--- config.mk ---
export PLATFORM = ihp-sg13g2
export DESIGN_NAME = fifo_replay_ctrl_flat
export DESIGN_NICKNAME = d
export VERILOG_FILES = /design/src/rtl/fifo_replay_ctrl_if.sv /design/src/rtl/fifo_replay_ctrl.sv /design/src/flat_wrapper.sv
export SDC_FILE = /design/constraint.sdc
export NUM_CORES = 1
export LEC_CHECK = 0
export ABC_CLOCK_PERIOD_IN_PS = 2050
export BUFFER_PORTS_ARGS = -buffer_cell sg13g2_buf_2
export CORE_ASPECT_RATIO = 0.7
export CORE_MARGIN = 20
export CORE_UTILIZATION = 36
export CTS_BUF_LIST = sg13g2_buf_2
export DETAILED_ROUTE_END_ITERATION = 16
export HOLD_SLACK_MARGIN = 0.02
export MAX_ROUTING_LAYER = Metal4
export PLACE_DENSITY = 0.58
export SLEW_MARGIN = 20
export SYNTH_ARGS = -nofsm -noshare
export SYNTH_HDL_FRONTEND = slang
export SYNTH_SLANG_ARGS = --single-unit
--- constraint.sdc ---
create_clock -name clk -period 2.05 [get_ports clk]
set_input_delay 0.205 -clock clk [delete_from_list [all_inputs] [get_ports clk]]
set_output_delay 0.205 -clock clk [all_outputs]
set_load 0.01 [all_outputs]
--- src/rtl/fifo_replay_ctrl_if.sv ---
// Handshake bundle between the replay sequencer and its host, load stream, consumer and buffer.
// master = sequencer side, slave = environment side.
interface fifo_replay_ctrl_if #(
    parameter int DATA_WIDTH = 16,
    parameter int FIFO_SIZE  = 4608,
    parameter int PASS_W     = 8,
    parameter int HOLD_W     = 4
);
    localparam int LEN_W = $clog2(FIFO_SIZE + 1);

    logic                  start;
    logic [LEN_W-1:0]      cfg_len;
    logic [PASS_W-1:0]     cfg_passes;
    logic [HOLD_W-1:0]     cfg_hold;
    logic                  ld_valid;
    logic                  ld_ready;
    logic [DATA_WIDTH-1:0] ld_data;
    logic                  out_ready;
    logic                  wr_clr;
    logic                  wr_en;
    logic                  wr_inc;
    logic [DATA_WIDTH-1:0] data_in_fifo;
    logic                  rd_clr;
    logic                  rd_en;
    logic                  rd_inc;
    logic                  out_valid;
    logic                  out_last;
    logic [PASS_W-1:0]     pass_idx;
    logic                  busy;
    logic                  done;
    logic                  cfg_err;

    modport master (
        input  start, cfg_len, cfg_passes, cfg_hold, ld_valid, ld_data, out_ready,
        output ld_ready, wr_clr, wr_en, wr_inc, data_in_fifo, rd_clr, rd_en, rd_inc,
               out_valid, out_last, pass_idx, busy, done, cfg_err
    );

    modport slave (
        output start, cfg_len, cfg_passes, cfg_hold, ld_valid, ld_data, out_ready,
        input  ld_ready, wr_clr, wr_en, wr_inc, data_in_fifo, rd_clr, rd_en, rd_inc,
               out_valid, out_last, pass_idx, busy, done, cfg_err
    );
endinterface

--- src/rtl/fifo_replay_ctrl.sv ---
// Load/replay sequencer for one FIFO buffer: fills it from a valid/ready stream, then replays
// the contents cfg_passes times with optional per-word hold, realigning the 1-cycle read latency.
module fifo_replay_ctrl #(
    parameter int DATA_WIDTH = 16,
    parameter int FIFO_SIZE  = 4608,
    parameter int PASS_W     = 8,
    parameter int HOLD_W     = 4
) (
    input  logic              clk,
    input  logic              rst_n,
    fifo_replay_ctrl_if.master bus
);
    localparam int LEN_W = $clog2(FIFO_SIZE + 1);

    typedef enum logic [2:0] {S_IDLE, S_CLR, S_LOAD, S_READ, S_RCLR, S_FIN} state_t;

    state_t            state_q;
    logic [LEN_W-1:0]  len_q, cnt_q;
    logic [PASS_W-1:0] passes_q, pass_q;
    logic [HOLD_W-1:0] hold_q, hcnt_q;
    logic              wclr_q, rclr_q, busy_q, done_q, err_q, ovld_q, olast_q;

    logic ld_fire, rd_en, rd_inc, word_last, pass_last, eop, cfg_bad;

    assign ld_fire   = (state_q == S_LOAD) && bus.ld_valid;
    assign rd_en     = (state_q == S_READ) && bus.out_ready;
    assign rd_inc    = rd_en && (hcnt_q == hold_q);
    // cnt_q serves as the load counter in LOAD and the word counter in READ
    assign word_last = (cnt_q == len_q - LEN_W'(1));
    assign pass_last = (pass_q == passes_q - PASS_W'(1));
    assign eop       = rd_inc && word_last;
    assign cfg_bad   = (bus.cfg_len == '0) || (bus.cfg_len > LEN_W'(FIFO_SIZE));

    always_ff @(posedge clk or negedge rst_n) begin
        if (!rst_n) begin
            state_q  <= S_IDLE;
            len_q    <= '0;
            cnt_q    <= '0;
            passes_q <= '0;
            pass_q   <= '0;
            hold_q   <= '0;
            hcnt_q   <= '0;
            wclr_q   <= 1'b0;
            rclr_q   <= 1'b0;
            busy_q   <= 1'b0;
            done_q   <= 1'b0;
            err_q    <= 1'b0;
            ovld_q   <= 1'b0;
            olast_q  <= 1'b0;
        end else begin
            wclr_q  <= 1'b0;
            rclr_q  <= 1'b0;
            done_q  <= 1'b0;
            err_q   <= 1'b0;
            // buffer data appears one cycle after rd_en, so status follows it by one
            ovld_q  <= rd_en;
            olast_q <= eop;
            case (state_q)
                S_IDLE: begin
                    if (bus.start) begin
                        if (cfg_bad) begin
                            err_q <= 1'b1;
                        end else begin
                            len_q    <= bus.cfg_len;
                            passes_q <= bus.cfg_passes;
                            hold_q   <= bus.cfg_hold;
                            pass_q   <= '0;
                            cnt_q    <= '0;
                            hcnt_q   <= '0;
                            wclr_q   <= 1'b1;
                            rclr_q   <= 1'b1;
                            busy_q   <= 1'b1;
                            state_q  <= S_CLR;
                        end
                    end
                end
                S_CLR: state_q <= S_LOAD;
                S_LOAD: begin
                    if (ld_fire) begin
                        if (word_last) begin
                            cnt_q <= '0;
                            if (passes_q == '0) begin
                                done_q  <= 1'b1;
                                state_q <= S_FIN;
                            end else begin
                                state_q <= S_READ;
                            end
                        end else begin
                            cnt_q <= cnt_q + LEN_W'(1);
                        end
                    end
                end
                S_READ: begin
                    if (rd_en) begin
                        if (rd_inc) begin
                            hcnt_q <= '0;
                            if (word_last) begin
                                cnt_q <= '0;
                                if (pass_last) begin
                                    done_q  <= 1'b1;
                                    state_q <= S_FIN;
                                end else begin
                                    rclr_q  <= 1'b1;
                                    state_q <= S_RCLR;
                                end
                            end else begin
                                cnt_q <= cnt_q + LEN_W'(1);
                            end
                        end else begin
                            hcnt_q <= hcnt_q + HOLD_W'(1);
                        end
                    end
                end
                S_RCLR: begin
                    pass_q  <= pass_q + PASS_W'(1);
                    cnt_q   <= '0;
                    hcnt_q  <= '0;
                    state_q <= S_READ;
                end
                S_FIN: begin
                    busy_q  <= 1'b0;
                    state_q <= S_IDLE;
                end
                default: state_q <= S_IDLE;
            endcase
        end
    end

    assign bus.ld_ready     = (state_q == S_LOAD);
    assign bus.wr_en        = ld_fire;
    assign bus.wr_inc       = (state_q == S_LOAD);
    assign bus.wr_clr       = wclr_q;
    assign bus.data_in_fifo = bus.ld_data;
    assign bus.rd_clr       = rclr_q;
    assign bus.rd_en        = rd_en;
    assign bus.rd_inc       = rd_inc;
    assign bus.out_valid    = ovld_q;
    assign bus.out_last     = olast_q;
    assign bus.pass_idx     = pass_q;
    assign bus.busy         = busy_q;
    assign bus.done         = done_q;
    assign bus.cfg_err      = err_q;
endmodule

--- src/flat_wrapper.sv ---
// flat-port wrapper written by rule: the top's interface ports become plain ports
module fifo_replay_ctrl_flat 
#(
    parameter int DATA_WIDTH = 16,
    parameter int FIFO_SIZE  = 4608,
    parameter int PASS_W     = 8,
    parameter int HOLD_W     = 4
)
  (clk, rst_n, bus_start, bus_cfg_len, bus_cfg_passes, bus_cfg_hold, bus_ld_valid, bus_ld_data, bus_out_ready, bus_ld_ready, bus_wr_clr, bus_wr_en, bus_wr_inc, bus_data_in_fifo, bus_rd_clr, bus_rd_en, bus_rd_inc, bus_out_valid, bus_out_last, bus_pass_idx, bus_busy, bus_done, bus_cfg_err);
  fifo_replay_ctrl_if #(.DATA_WIDTH(DATA_WIDTH), .FIFO_SIZE(FIFO_SIZE), .PASS_W(PASS_W), .HOLD_W(HOLD_W)) bus_i ();
  input  logic clk;
  input  logic rst_n;
  input wire logic [$bits(bus_i.start)-1:0] bus_start;
  input wire logic [$bits(bus_i.cfg_len)-1:0] bus_cfg_len;
  input wire logic [$bits(bus_i.cfg_passes)-1:0] bus_cfg_passes;
  input wire logic [$bits(bus_i.cfg_hold)-1:0] bus_cfg_hold;
  input wire logic [$bits(bus_i.ld_valid)-1:0] bus_ld_valid;
  input wire logic [$bits(bus_i.ld_data)-1:0] bus_ld_data;
  input wire logic [$bits(bus_i.out_ready)-1:0] bus_out_ready;
  output wire logic [$bits(bus_i.ld_ready)-1:0] bus_ld_ready;
  output wire logic [$bits(bus_i.wr_clr)-1:0] bus_wr_clr;
  output wire logic [$bits(bus_i.wr_en)-1:0] bus_wr_en;
  output wire logic [$bits(bus_i.wr_inc)-1:0] bus_wr_inc;
  output wire logic [$bits(bus_i.data_in_fifo)-1:0] bus_data_in_fifo;
  output wire logic [$bits(bus_i.rd_clr)-1:0] bus_rd_clr;
  output wire logic [$bits(bus_i.rd_en)-1:0] bus_rd_en;
  output wire logic [$bits(bus_i.rd_inc)-1:0] bus_rd_inc;
  output wire logic [$bits(bus_i.out_valid)-1:0] bus_out_valid;
  output wire logic [$bits(bus_i.out_last)-1:0] bus_out_last;
  output wire logic [$bits(bus_i.pass_idx)-1:0] bus_pass_idx;
  output wire logic [$bits(bus_i.busy)-1:0] bus_busy;
  output wire logic [$bits(bus_i.done)-1:0] bus_done;
  output wire logic [$bits(bus_i.cfg_err)-1:0] bus_cfg_err;
  assign bus_i.start = bus_start;
  assign bus_i.cfg_len = bus_cfg_len;
  assign bus_i.cfg_passes = bus_cfg_passes;
  assign bus_i.cfg_hold = bus_cfg_hold;
  assign bus_i.ld_valid = bus_ld_valid;
  assign bus_i.ld_data = bus_ld_data;
  assign bus_i.out_ready = bus_out_ready;
  assign bus_ld_ready = bus_i.ld_ready;
  assign bus_wr_clr = bus_i.wr_clr;
  assign bus_wr_en = bus_i.wr_en;
  assign bus_wr_inc = bus_i.wr_inc;
  assign bus_data_in_fifo = bus_i.data_in_fifo;
  assign bus_rd_clr = bus_i.rd_clr;
  assign bus_rd_en = bus_i.rd_en;
  assign bus_rd_inc = bus_i.rd_inc;
  assign bus_out_valid = bus_i.out_valid;
  assign bus_out_last = bus_i.out_last;
  assign bus_pass_idx = bus_i.pass_idx;
  assign bus_busy = bus_i.busy;
  assign bus_done = bus_i.done;
  assign bus_cfg_err = bus_i.cfg_err;
  fifo_replay_ctrl #(.DATA_WIDTH(DATA_WIDTH), .FIFO_SIZE(FIFO_SIZE), .PASS_W(PASS_W), .HOLD_W(HOLD_W)) u_core (.clk(clk), .rst_n(rst_n), .bus(bus_i));
endmodule
==> flow_summary_export.csv, run 1 <==
group,metric,value,unit
timing,finalMaxSlewViolations,0,
power_and_ir_drop,powerDensity,423.3,mW/mm²
detailed_routing,dr_wl_metal4,211,µm
timing,finalSetupTns,0,ns
clocking,cts_buffers,17,
floorplanning,die_h,150.6,µm
detailed_routing,drcViolationCount,0,
layout,layout.nets,495,
power_and_ir_drop,ir_drop,0.009864,V
clocking,max-clock-path-buffers,2,
yosys,synth_seq_cells,60,
detailed_routing,dr_wl_metal3,6.295,mm
yosys,ys_top_cells_by_count,"dfrbpq_1, o21ai_1, mux2_1, nor2_1",
power_and_ir_drop,power_frac_seq,0.652,
critical_path,path_max_fanout,8,
timing,worst_pin_slew,0.4011,ns
critical_path,r2r_start,"u_core.len_q[0]",
floorplanning,nWellTaps,0,
floorplanning,coreArea,0.01666,mm²
critical_path,worstPathRequired,2.24,ns
min_path,hold_path.class,"input pin to asynchronous set/reset pin",
layout,filler_cell_count,1045,
timing,finalHoldViolations,0,
placed_design,gp_congestion,0.6182,
global_route,grt_pass1_vias,3001,
outcome,run_status,"complete, but fails checks",
clocking,cts_setup_buffers,0,
yosys,synth_comb_area_leader,"simple AND/OR/NAND/NOR gates",
yosys,synthSimpleGateAreaFrac,0.2415,
global_route,grt_pass1_wl,19.29,mm
clocking,htree_levels,4,
detailed_routing,drt_iter0_markers,178,
floorplanning,dieArea,0.02981,mm²
timing,min_period,1.732,ns
floorplanning,ios,82,
detailed_routing,ant_nets,0,
clocking,cts_resized,0,
yosys,ys.flop_type,"dfrbpq_1",
timing,drv_fanout,1,
yosys,yosys_warnings,1,
yosys,synth.most_common_cell,"dfrbpq_1",
outcome,violations,"max-fanout violations",
yosys,muxShareOfSynthArea,0.08656,
placed_design,place_ws,0.2970,ns
detailed_routing,metal2Wirelength,5.759,mm
critical_path,start_kind,"flop",
floorplanning,rows,28,
power_and_ir_drop,p_leak,639.7,nW
placed_design,dpl.hpwl,9.775,mm
yosys,yosysSeqAreaShare,0.4674,
yosys,syn_nets,427,
critical_path,worstPathArrival,1.92,ns
yosys,synth_top_area_cell,"dfrbpq_1",
critical_path,crit_start,"u_core.len_q[0]",
yosys,synth_area_leaders,"dfrbpq_1, mux2_1, o21ai_1, xnor2_1, nand3_1",
clocking,numClockSinks,60,
timing,fin_ws,0.3180,ns
power_and_ir_drop,power.internal,2.184,mW
clocking,cts_tree,"done",
detailed_routing,drt-pass1-iter-count,4,
yosys,synth-compound-area-share,0.09371,
yosys,synth_cells,381,
timing,relSlewSlack,0.8400,
power_and_ir_drop,swShare,0.2513,
placed_design,port_buffers,49,
critical_path,setup.worst_path.end_class,"flop",
layout,drive_above_1_share,0.1641,
timing,fmax,577.4,MHz
critical_path,crit_type,"flop to flop",
detailed_routing,detail_route.wl_per_cell,27.20,µm
yosys,avgSynthCellArea,16.51,µm²
clocking,hold_buffers,1,
job,max-cap-violations,0,
layout,syn_to_final_growth,9.636,%
timing,post-route-period-util,0.8449,
global_route,antenna_found_initial,0,
timing,skew,0.009557,ns
power_and_ir_drop,pwr-share-comb,0.200,
yosys,netlist_area,0.006289,mm²
timing,hold_ws,0.07613,ns
global_route,grt_use_total,0.07950,
floorplanning,initial_core_util,0.3774,
clocking,clk_pin_slew,0.06,ns
clocking,insertion_delay,0.31,ns
detailed_routing,vias,2885,
critical_path,rrSetupSlack,0.32,ns
timing,rsz0062_at_grt,"no",
detailed_routing,wirelength,12.27,mm
yosys,yosysTopAreaCellShare,0.4674,
power_and_ir_drop,power_frac_clock,0.148,
yosys,synthXorXnorAreaFrac,0.05309,
layout,diodes,0,
global_route,grt_overflow,0,
timing,setup_violations,0,
yosys,ys_types,34,
detailed_routing,viasPerCell,6.397,
power_and_ir_drop,p_switching,0.7333,mW
critical_path,reg2regPathDepth,8,
floorplanning,fp.dieW,198.0,µm
global_route,grt_max_degree,17,
clocking,root_buffer,"buf_2",
## area by class of cell
| cell class | count | area (µm²) | area share |
|---|---|---|---|
| Sequential cell | 60 | 2939 | 0.4263 |
| Clock inverter | 4 | 21.77 | 0.003158 |
| Inverter | 19 | 107.1 | 0.01553 |
| Clock buffer | 17 | 154.2 | 0.02237 |
| Multi-Input combinational cell | 274 | 2987 | 0.4332 |
| Timing Repair Buffer | 77 | 685.8 | 0.09947 |
## worst max-delay path: stages, from the launching register on
cell and delay [ns]:
dfrbpq_1 0.23, nor4_2 0.28, nand3_1 0.15, nor3_1 0.13
mux2_1 0.20, or4_1 0.27, buf_1 0.18, a22oi_1 0.11
o21ai_1 0.05
## sequential cells by signal (all words and copies together), names as in the netlist
signal,cells
u_core.bus.busy,1
u_core.bus.cfg_err,1
u_core.bus.done,1
u_core.bus.out_last,1
u_core.bus.out_valid,1
u_core.bus.pass_idx,8
u_core.bus.rd_clr,1
u_core.bus.wr_clr,1
u_core.cnt_q,13
u_core.hcnt_q,4
u_core.hold_q,4
u_core.len_q,13
u_core.passes_q,8
u_core.state_q,3
## power by group through the flow
stage | registers, mW | clock network (mW) | logic [mW]
finish | 1.90 | 0.432 | 0.583
global route | 1.92 | 0.486 | 0.655
CTS | 1.90 | 0.442 | 0.578
detailed placement | 1.92 | 0 | 0.573
global placement | 1.92 | 0 | 0.558
floorplan | 1.86 | 0 | 0.486
## worst paths after layout
path                                      endpoint
worst max-delay path              u_core.cnt_q[12]
worst min-delay path            u_core.passes_q[3]
worst max register to register    u_core.cnt_q[12]
worst min register to register     u_core.bus.busy
max in group asynchronous          u_core.len_q[4]
min in group clk                u_core.passes_q[7]
## cell usage in the layout, fill, tap and decap left out, drive strengths merged
cell / n
nand3b: 6
inv: 23
or4: 2
a21oi: 8
nand4: 10
or3: 2
and3: 6
a221oi: 3
nand3: 23
and4: 2
a21o: 4
dfrbpq: 60
xor2: 8
nor2: 24
nand2: 24
nand2b: 5
dlygate4sd3: 4
a22oi: 10
o21ai: 34
nor2b: 16
and2: 9
nor3: 19
nor4: 9
mux2: 30
buf: 90
or2: 5
xnor2: 15
## metal layers
| layer | track usage | vias to the layer above | part of all wire |
|---|---|---|---|
| Metal5 | - | - | 0 |
| Metal2 | 0.1252 | 1324 | 0.47 |
| Metal4 | 0.0004638 | 0 | 0.017 |
| Metal1 | - | 1509 | - |
| Metal3 | 0.1044 | 52 | 0.51 |
## logic make-up after synthesis
logic type	Yosys count
compound gates	59
buf+inv	47
xor+xnor	23
simple gates	162
mux	30
flops	60
## metrics by stage
step | cell area [µm²] | power, mW | instances | utilization
detailed placement | 6653 | 2.495 | 426 | 0.3993
floorplan | 6289 | 2.347 | 381 | -
global placement | 6653 | 2.476 | 426 | 0.3993
CTS | 6846 | 2.919 | 448 | 0.4108
global route | 6895 | 3.059 | 451 | 0.4138
finish | 6895 | 2.918 | 451 | 0.4138
(Power assumes the default switching activity.)
==> run 2, diff against run 1 <==
--- a/config.mk
+++ b/config.mk
@@ -5,7 +5,8 @@
 export SDC_FILE = /design/constraint.sdc
 export NUM_CORES = 1
 export LEC_CHECK = 0
-export ABC_CLOCK_PERIOD_IN_PS = 2050
+export ABC_AREA = 1
+export ABC_CLOCK_PERIOD_IN_PS = 1600
 export BUFFER_PORTS_ARGS = -buffer_cell sg13g2_buf_2
 export CORE_ASPECT_RATIO = 0.7
 export CORE_MARGIN = 20
==> constraint.sdc (replaced) <==
create_clock -name clk -period 1.6 [get_ports clk]
set_input_delay 0.16 -clock clk [delete_from_list [all_inputs] [get_ports clk]]
set_output_delay 0.16 -clock clk [all_outputs]
set_load 0.01 [all_outputs]
==> flow_summary_export.csv, run 2 <==
group,metric,value,unit
outcome,run_status,"complete, but fails checks",
outcome,violations,"max-fanout violations, negative setup slack",
yosys,synthSimpleGateAreaFrac,0.2590,
yosys,synth_top_area_cell,"dfrbpq_1",
min_path,hold_path.class,"input pin to flop",
detailed_routing,drt-pass1-iter-count,4,
floorplanning,coreArea,0.01641,mm²
critical_path,start_kind,"flop",
clocking,insertion_delay,0.32,ns
timing,rsz0062_at_grt,"yes",
timing,fin_ws,-0.01408,ns
global_route,grt_use_total,0.07871,
layout,layout.nets,585,
yosys,synth-compound-area-share,0.05347,
timing,finalHoldViolations,0,
critical_path,crit_chain,"nor2_2 -> nand4_1 -> nor3_2 -> nand4_1 -> nor3_1 -> nor3_1 -> nor2_1 -> nand3_1 -> buf_8 -> nand2_2 -> nand2_2 -> nand2_1 -> nand2_1",
critical_path,slowest_stage,"nand4_1",
floorplanning,initial_core_util,0.3701,
critical_path,cpLargestDelayFamily,"simple AND/OR/NAND/NOR gates",
detailed_routing,vias,2919,
clocking,cts_tree,"done",
floorplanning,ios,82,
timing,skew,0.01515,ns
critical_path,worstPathArrival,1.81,ns
placed_design,dpl.hpwl,9.098,mm
layout,final_cell_mix,"nand2_1, buf_2, dfrbpq_1",
yosys,ys_top_cells_by_count,"nand2_1, dfrbpq_1, nor2_1, inv_1, xnor2_1",
floorplanning,fp.dieW,195.2,µm
clocking,clk_pin_slew,0.06,ns
yosys,synth_cells,403,
clocking,max-clock-path-buffers,2,
placed_design,port_buffers,49,
layout,final_area,0.007501,mm²
critical_path,worstPathRequired,1.80,ns
power_and_ir_drop,powerDensity,696.0,mW/mm²
yosys,synth_comb_area_leader,"simple AND/OR/NAND/NOR gates",
critical_path,cp.buffers_inverters,1,
global_route,grt_pass1_vias,3094,
timing,fmax,619.5,MHz
yosys,syn_nets,449,
placed_design,dp_cells,488,
detailed_routing,dr_wl_metal3,5.699,mm
critical_path,setup.worst_path.end_class,"flop",
yosys,yosysSeqAreaShare,0.4840,
clocking,htree_levels,4,
critical_path,path_max_fanout,8,
floorplanning,nWellTaps,0,
yosys,yosysTopAreaCellShare,0.4840,
layout,fin_cells,541,
global_route,grt_max_degree,17,
global_route,antenna_found_initial,0,
clocking,root_buffer,"buf_2",
detailed_routing,drcViolationCount,0,
clocking,cts_buffers,17,
yosys,yosys_warnings,1,
layout,drive_above_1_share,0.1793,
critical_path,crit_type,"flop to flop",
detailed_routing,ant_nets,0,
detailed_routing,dr_wl_metal4,117,µm
yosys,ys_types,27,
layout,final_common_cell,"nand2_1",
layout,final_util,0.4571,
floorplanning,die_h,148.7,µm
job,max-cap-violations,0,
floorplanning,rows,28,
yosys,muxShareOfSynthArea,0.04482,
power_and_ir_drop,ir_drop,0.008416,V
detailed_routing,wirelength,11.84,mm
yosys,synth_area_leaders,"dfrbpq_1, nand2_1, xnor2_1, nor2_1, mux2_1",
yosys,ys.flop_type,"dfrbpq_1",
timing,post-route-period-util,1.009,
clocking,numClockSinks,60,
timing,finalMaxSlewViolations,0,
timing,relSlewSlack,0.9080,
critical_path,cpPeakStageDelay,0.21,ns
timing,worst_pin_slew,0.2306,ns
global_route,grt_pass1_wl,18.65,mm
layout,diodes,0,
global_route,grt_overflow,0,
timing,drv_fanout,1,
power_and_ir_drop,p_leak,601.1,nW
layout,syn_to_final_growth,23.51,%
layout,top_regs,"u_core.cnt_q: 13 flops, u_core.len_q: 13 flops",
timing,setup_violations,3,
timing,min_period,1.614,ns
yosys,synth_seq_cells,60,
placed_design,placed_cell_area,0.006795,mm²
yosys,netlist_area,0.006073,mm²
yosys,synthXorXnorAreaFrac,0.09322,
floorplanning,dieArea,0.02902,mm²
detailed_routing,viasPerCell,5.396,
yosys,avgSynthCellArea,15.07,µm²
detailed_routing,metal2Wirelength,6.021,mm
detailed_routing,detail_route.wl_per_cell,21.88,µm
detailed_routing,drt_iter0_markers,162,
yosys,synth.most_common_cell,"nand2_1",
placed_design,gp_congestion,0.6261,
-- run 2: metal layers --
metal,share of wire,global-route usage
Metal2,0.51,0.1268
Metal4,0.0099,0.0009477
Metal5,0,-
Metal3,0.48,0.1008
-- run 2: worst min-delay path: cells and delay by family --
family / cells / cell delay (ns)
buf+inv: 2 / 0.13
simple gates: 1 / 0.07
-- run 2: what timing repair did --
item                                   4_1_cts  5_1_grt
resized for setup                            7       10
cloned                                       0        0
pin swaps                                    6        7
setup endpoints to repair                   11       28
endpoints found under the hold margin       16       10
setup buffers                                2        4
hold buffers                                16       10
-- run 2: cells by family (layout without fill, tap and decap cells) --
kind of cell	after synthesis	count (layout)
xor+xnor	39	39
mux	15	15
flops	60	60
compound gates	35	35
simple gates	191	191
buf+inv	63	201
-- run 2: stage by stage --
step / setup TNS (ns) / power, mW / setup slack (ns) / hold slack [ns]
floorplan: 0 / 4.028 / 0.08213 / 0.2470
global placement: -0.02483 / 4.547 / -0.02483 / 0.2900
detailed placement: -0.08791 / 4.570 / -0.04149 / 0.2882
CTS: -0.1168 / 5.186 / -0.03291 / 0.02010
global route: -2.003 / 5.543 / -0.1464 / 0.03098
finish: -0.02572 / 5.220 / -0.01408 / 0.08140
-- run 2: final cells by class --
class | instances | area (µm²)
inverter | 39 | 215.9
clock buffer | 17 | 154.2
timing repair buffer | 141 | 1390
multi-input combinational | 280 | 2776
sequential | 60 | 2943
clock inverter | 4 | 21.77
fill | 969 | 8909
-- run 2: worst paths after layout --
| path | from | endpoint | slack [ns] | cells past startpoint |
|---|---|---|---|---|
| min | bus_out_ready | u_core.bus.out_valid | 0.08 | 3 |
| max | u_core.len_q[0] | u_core.state_q[1] | -0.01 | 13 |
| min in group asynchronous | rst_n | u_core.len_q[7] | 0.09 | 1 |
| max reg2reg | u_core.len_q[0] | u_core.state_q[1] | -0.01 | 13 |
| max in group asynchronous | rst_n | u_core.hcnt_q[3] | 0.97 | 3 |
| min reg2reg | u_core.cnt_q[5] | u_core.cnt_q[5] | 0.30 | 2 |
-- run 2: report_power, final --
| part | switching (mW) | total (mW) | internal [mW] |
|---|---|---|---|
| Combinational | 0.935 | 1.77 | 0.830 |
| Sequential | 0.225 | 2.89 | 2.66 |
| Clock | 0.354 | 0.568 | 0.213 |
| Total | 1.52 | 5.22 | 3.70 |
==> run 3, diff against run 2 <==
--- a/config.mk
+++ b/config.mk
@@ -5,7 +5,7 @@
 export SDC_FILE = /design/constraint.sdc
 export NUM_CORES = 1
 export LEC_CHECK = 0
-export ABC_AREA = 1
+export ABC_AREA = 0
 export ABC_CLOCK_PERIOD_IN_PS = 1600
 export BUFFER_PORTS_ARGS = -buffer_cell sg13g2_buf_2
 export CORE_ASPECT_RATIO = 0.7
==> flow_summary_export.csv, run 3 (same netlist as run 1, synthesis figures left out) <==
group,metric,value,unit
outcome,violations,"max-fanout violations",
floorplanning,fp.dieW,198.0,µm
clocking,root_buffer,"buf_2",
layout,final_common_cell,"buf_2",
layout,drive_above_1_share,0.1717,
critical_path,worstPathArrival,1.69,ns
placed_design,gp_congestion,0.6327,
layout,diodes,0,
global_route,grt_overflow,0,
global_route,top_usage_layer,"Metal2",
critical_path,setup.worst_path.end_class,"flop",
critical_path,crit_type,"input pin to flop",
timing,skew,0.007397,ns
detailed_routing,drcViolationCount,0,
floorplanning,coreArea,0.01666,mm²
floorplanning,nWellTaps,0,
global_route,antenna_found_initial,0,
detailed_routing,viasPerCell,6.149,
timing,post-route-period-util,0.9436,
clocking,max-clock-path-buffers,2,
global_route,metal2_usage,0.1322,
power_and_ir_drop,ir_drop,0.005718,V
critical_path,path_max_fanout,7,
power_and_ir_drop,power_frac_seq,0.625,
timing,finalMaxSlewViolations,0,
power_and_ir_drop,swShare,0.2539,
job,max-cap-violations,0,
detailed_routing,drt-pass1-iter-count,6,
placed_design,dpl.hpwl,10.05,mm
layout,filler_cell_count,1021,
global_route,grt_use_total,0.08274,
power_and_ir_drop,p_leak,611.6,nW
timing,fin_ws,0.09020,ns
placed_design,placed_cell_area,0.006815,mm²
power_and_ir_drop,pwr-share-comb,0.229,
placed_design,port_buffers,49,
floorplanning,initial_core_util,0.3774,
floorplanning,dieArea,0.02981,mm²
global_route,use_metal3,0.1073,
detailed_routing,ant_nets,0,
detailed_routing,detail_route.wl_per_cell,26.25,µm
power_and_ir_drop,powerDensity,514.9,mW/mm²
layout,top_regs,"u_core.cnt_q: 13 flops, u_core.len_q: 13 flops",
floorplanning,rows,28,
detailed_routing,drt_iter0_markers,113,
timing,fmax,662.3,MHz
clocking,cts_buffers,17,
placed_design,place_ws,-0.006655,ns
global_route,grtUsagemetal4,0.0004638,
floorplanning,ios,82,
power_and_ir_drop,finalPower,3.831,mW
timing,worst_pin_slew,0.2516,ns
layout,final_area,0.007441,mm²
power_and_ir_drop,power.internal,2.858,mW
min_path,hold_path.class,"input pin to asynchronous set/reset pin",
clocking,numClockSinks,60,
clocking,cts_tree,"done",
global_route,grt_pass1_vias,3240,
critical_path,worstPathRequired,1.78,ns
timing,min_period,1.510,ns
global_route,grt_max_degree,17,
outcome,run_status,"complete, but fails checks",
detailed_routing,vias,3044,
floorplanning,die_h,150.6,µm
clocking,clk_pin_slew,0.05,ns
power_and_ir_drop,power_frac_clock,0.145,
global_route,grt_pass1_wl,20.16,mm
detailed_routing,wirelength,13.00,mm
layout,final_cell_mix,"buf_2, dfrbpq_1, buf_1",
timing,setup_violations,0,
clocking,insertion_delay,0.31,ns
timing,finalHoldViolations,0,
critical_path,start_kind,"input pin",
timing,drv_fanout,1,
layout,syn_to_final_growth,18.32,%
timing,relSlewSlack,0.8997,
clocking,htree_levels,4,
layout,layout.nets,539,
power_and_ir_drop,p_switching,0.9727,mW
## run 3: cell types whose count changed in the layout (fill, tap and decap cells not counted), sizes merged, moves of 16 or more
cell / change
inv: -20
nand2: -61
xnor2: -16
buf: -19
o21ai: +17
nor2: -20
## run 3: power by group through the flow
stage,clock network (mW),logic [mW],registers [mW]
2_1_floorplan,0,0.622,2.38
3_3_place_gp,0,0.813,2.42
3_5_place_dp,0,0.826,2.43
4_1_cts,0.573,0.842,2.40
5_1_grt,0.634,0.970,2.41
6_report,0.557,0.878,2.40
## run 3: critical path: stages
cell and delay, ns:
dlygate4sd3_1 0.38, buf_2 0.09, nor4_1 0.15, and4_1 0.17
a221oi_1 0.05, buf_1 0.14, a221oi_1 0.15, buf_2 0.15
buf_1 0.13, nand2_1 0.07, o21ai_1 0.05
## run 3: timing repair
item	4_1_cts	5_1_grt
setup endpoints to repair	0	16
hold buffers	8	17
setup buffers	0	3
resized for setup	0	3
endpoints found under the hold margin	8	17
## run 3: final timing paths
kind                            depth (start not counted)                      to            start  slack [ns]
worst max-delay path                                   11         u_core.cnt_q[8]  bus_cfg_len[11]        0.09
worst min-delay path                                    1  u_core.bus.pass_idx[2]            rst_n        0.06
worst max register to register                          8         u_core.cnt_q[7]  u_core.len_q[0]        0.10
worst min register to register                          2         u_core.bus.busy  u_core.bus.busy        0.32
max in group asynchronous                               3         u_core.len_q[6]            rst_n        1.02
min in group clk                                        2         u_core.len_q[2]   bus_cfg_len[2]        0.06
## run 3: area by class of cell
type / instances / area [µm²] / share of cell area
clock buffers: 17 / 154.2 / 0.02073
clock inverters: 4 / 21.77 / 0.002926
inverters: 19 / 107.1 / 0.01439
multi-input cells: 274 / 3001 / 0.4033
flip-flops and latches: 60 / 2939 / 0.3950
repair buffers: 121 / 1217 / 0.1636
## run 3: metrics by stage
| step | hold WS [ns] | TNS (ns) | utilization | std cells |
|---|---|---|---|---|
| 2_1_floorplan | 0.2556 | 0 | - | 381 |
| 3_3_place_gp | 0.3000 | 0 | 0.4090 | 446 |
| 3_5_place_dp | 0.3009 | -0.006655 | 0.4090 | 446 |
| 4_1_cts | 0.02151 | 0 | 0.4274 | 475 |
| 5_1_grt | 0.02080 | -0.007007 | 0.4465 | 495 |
| 6_report | 0.05979 | 0 | 0.4465 | 495 |
## run 3: per-layer routing
metal,routed length (µm),vias up,share of wire
Metal1,-,1596,-
Metal3,6466,24,0.50
Metal2,6450,1424,0.50
Metal5,0,-,0
Metal4,79,0,0.0061
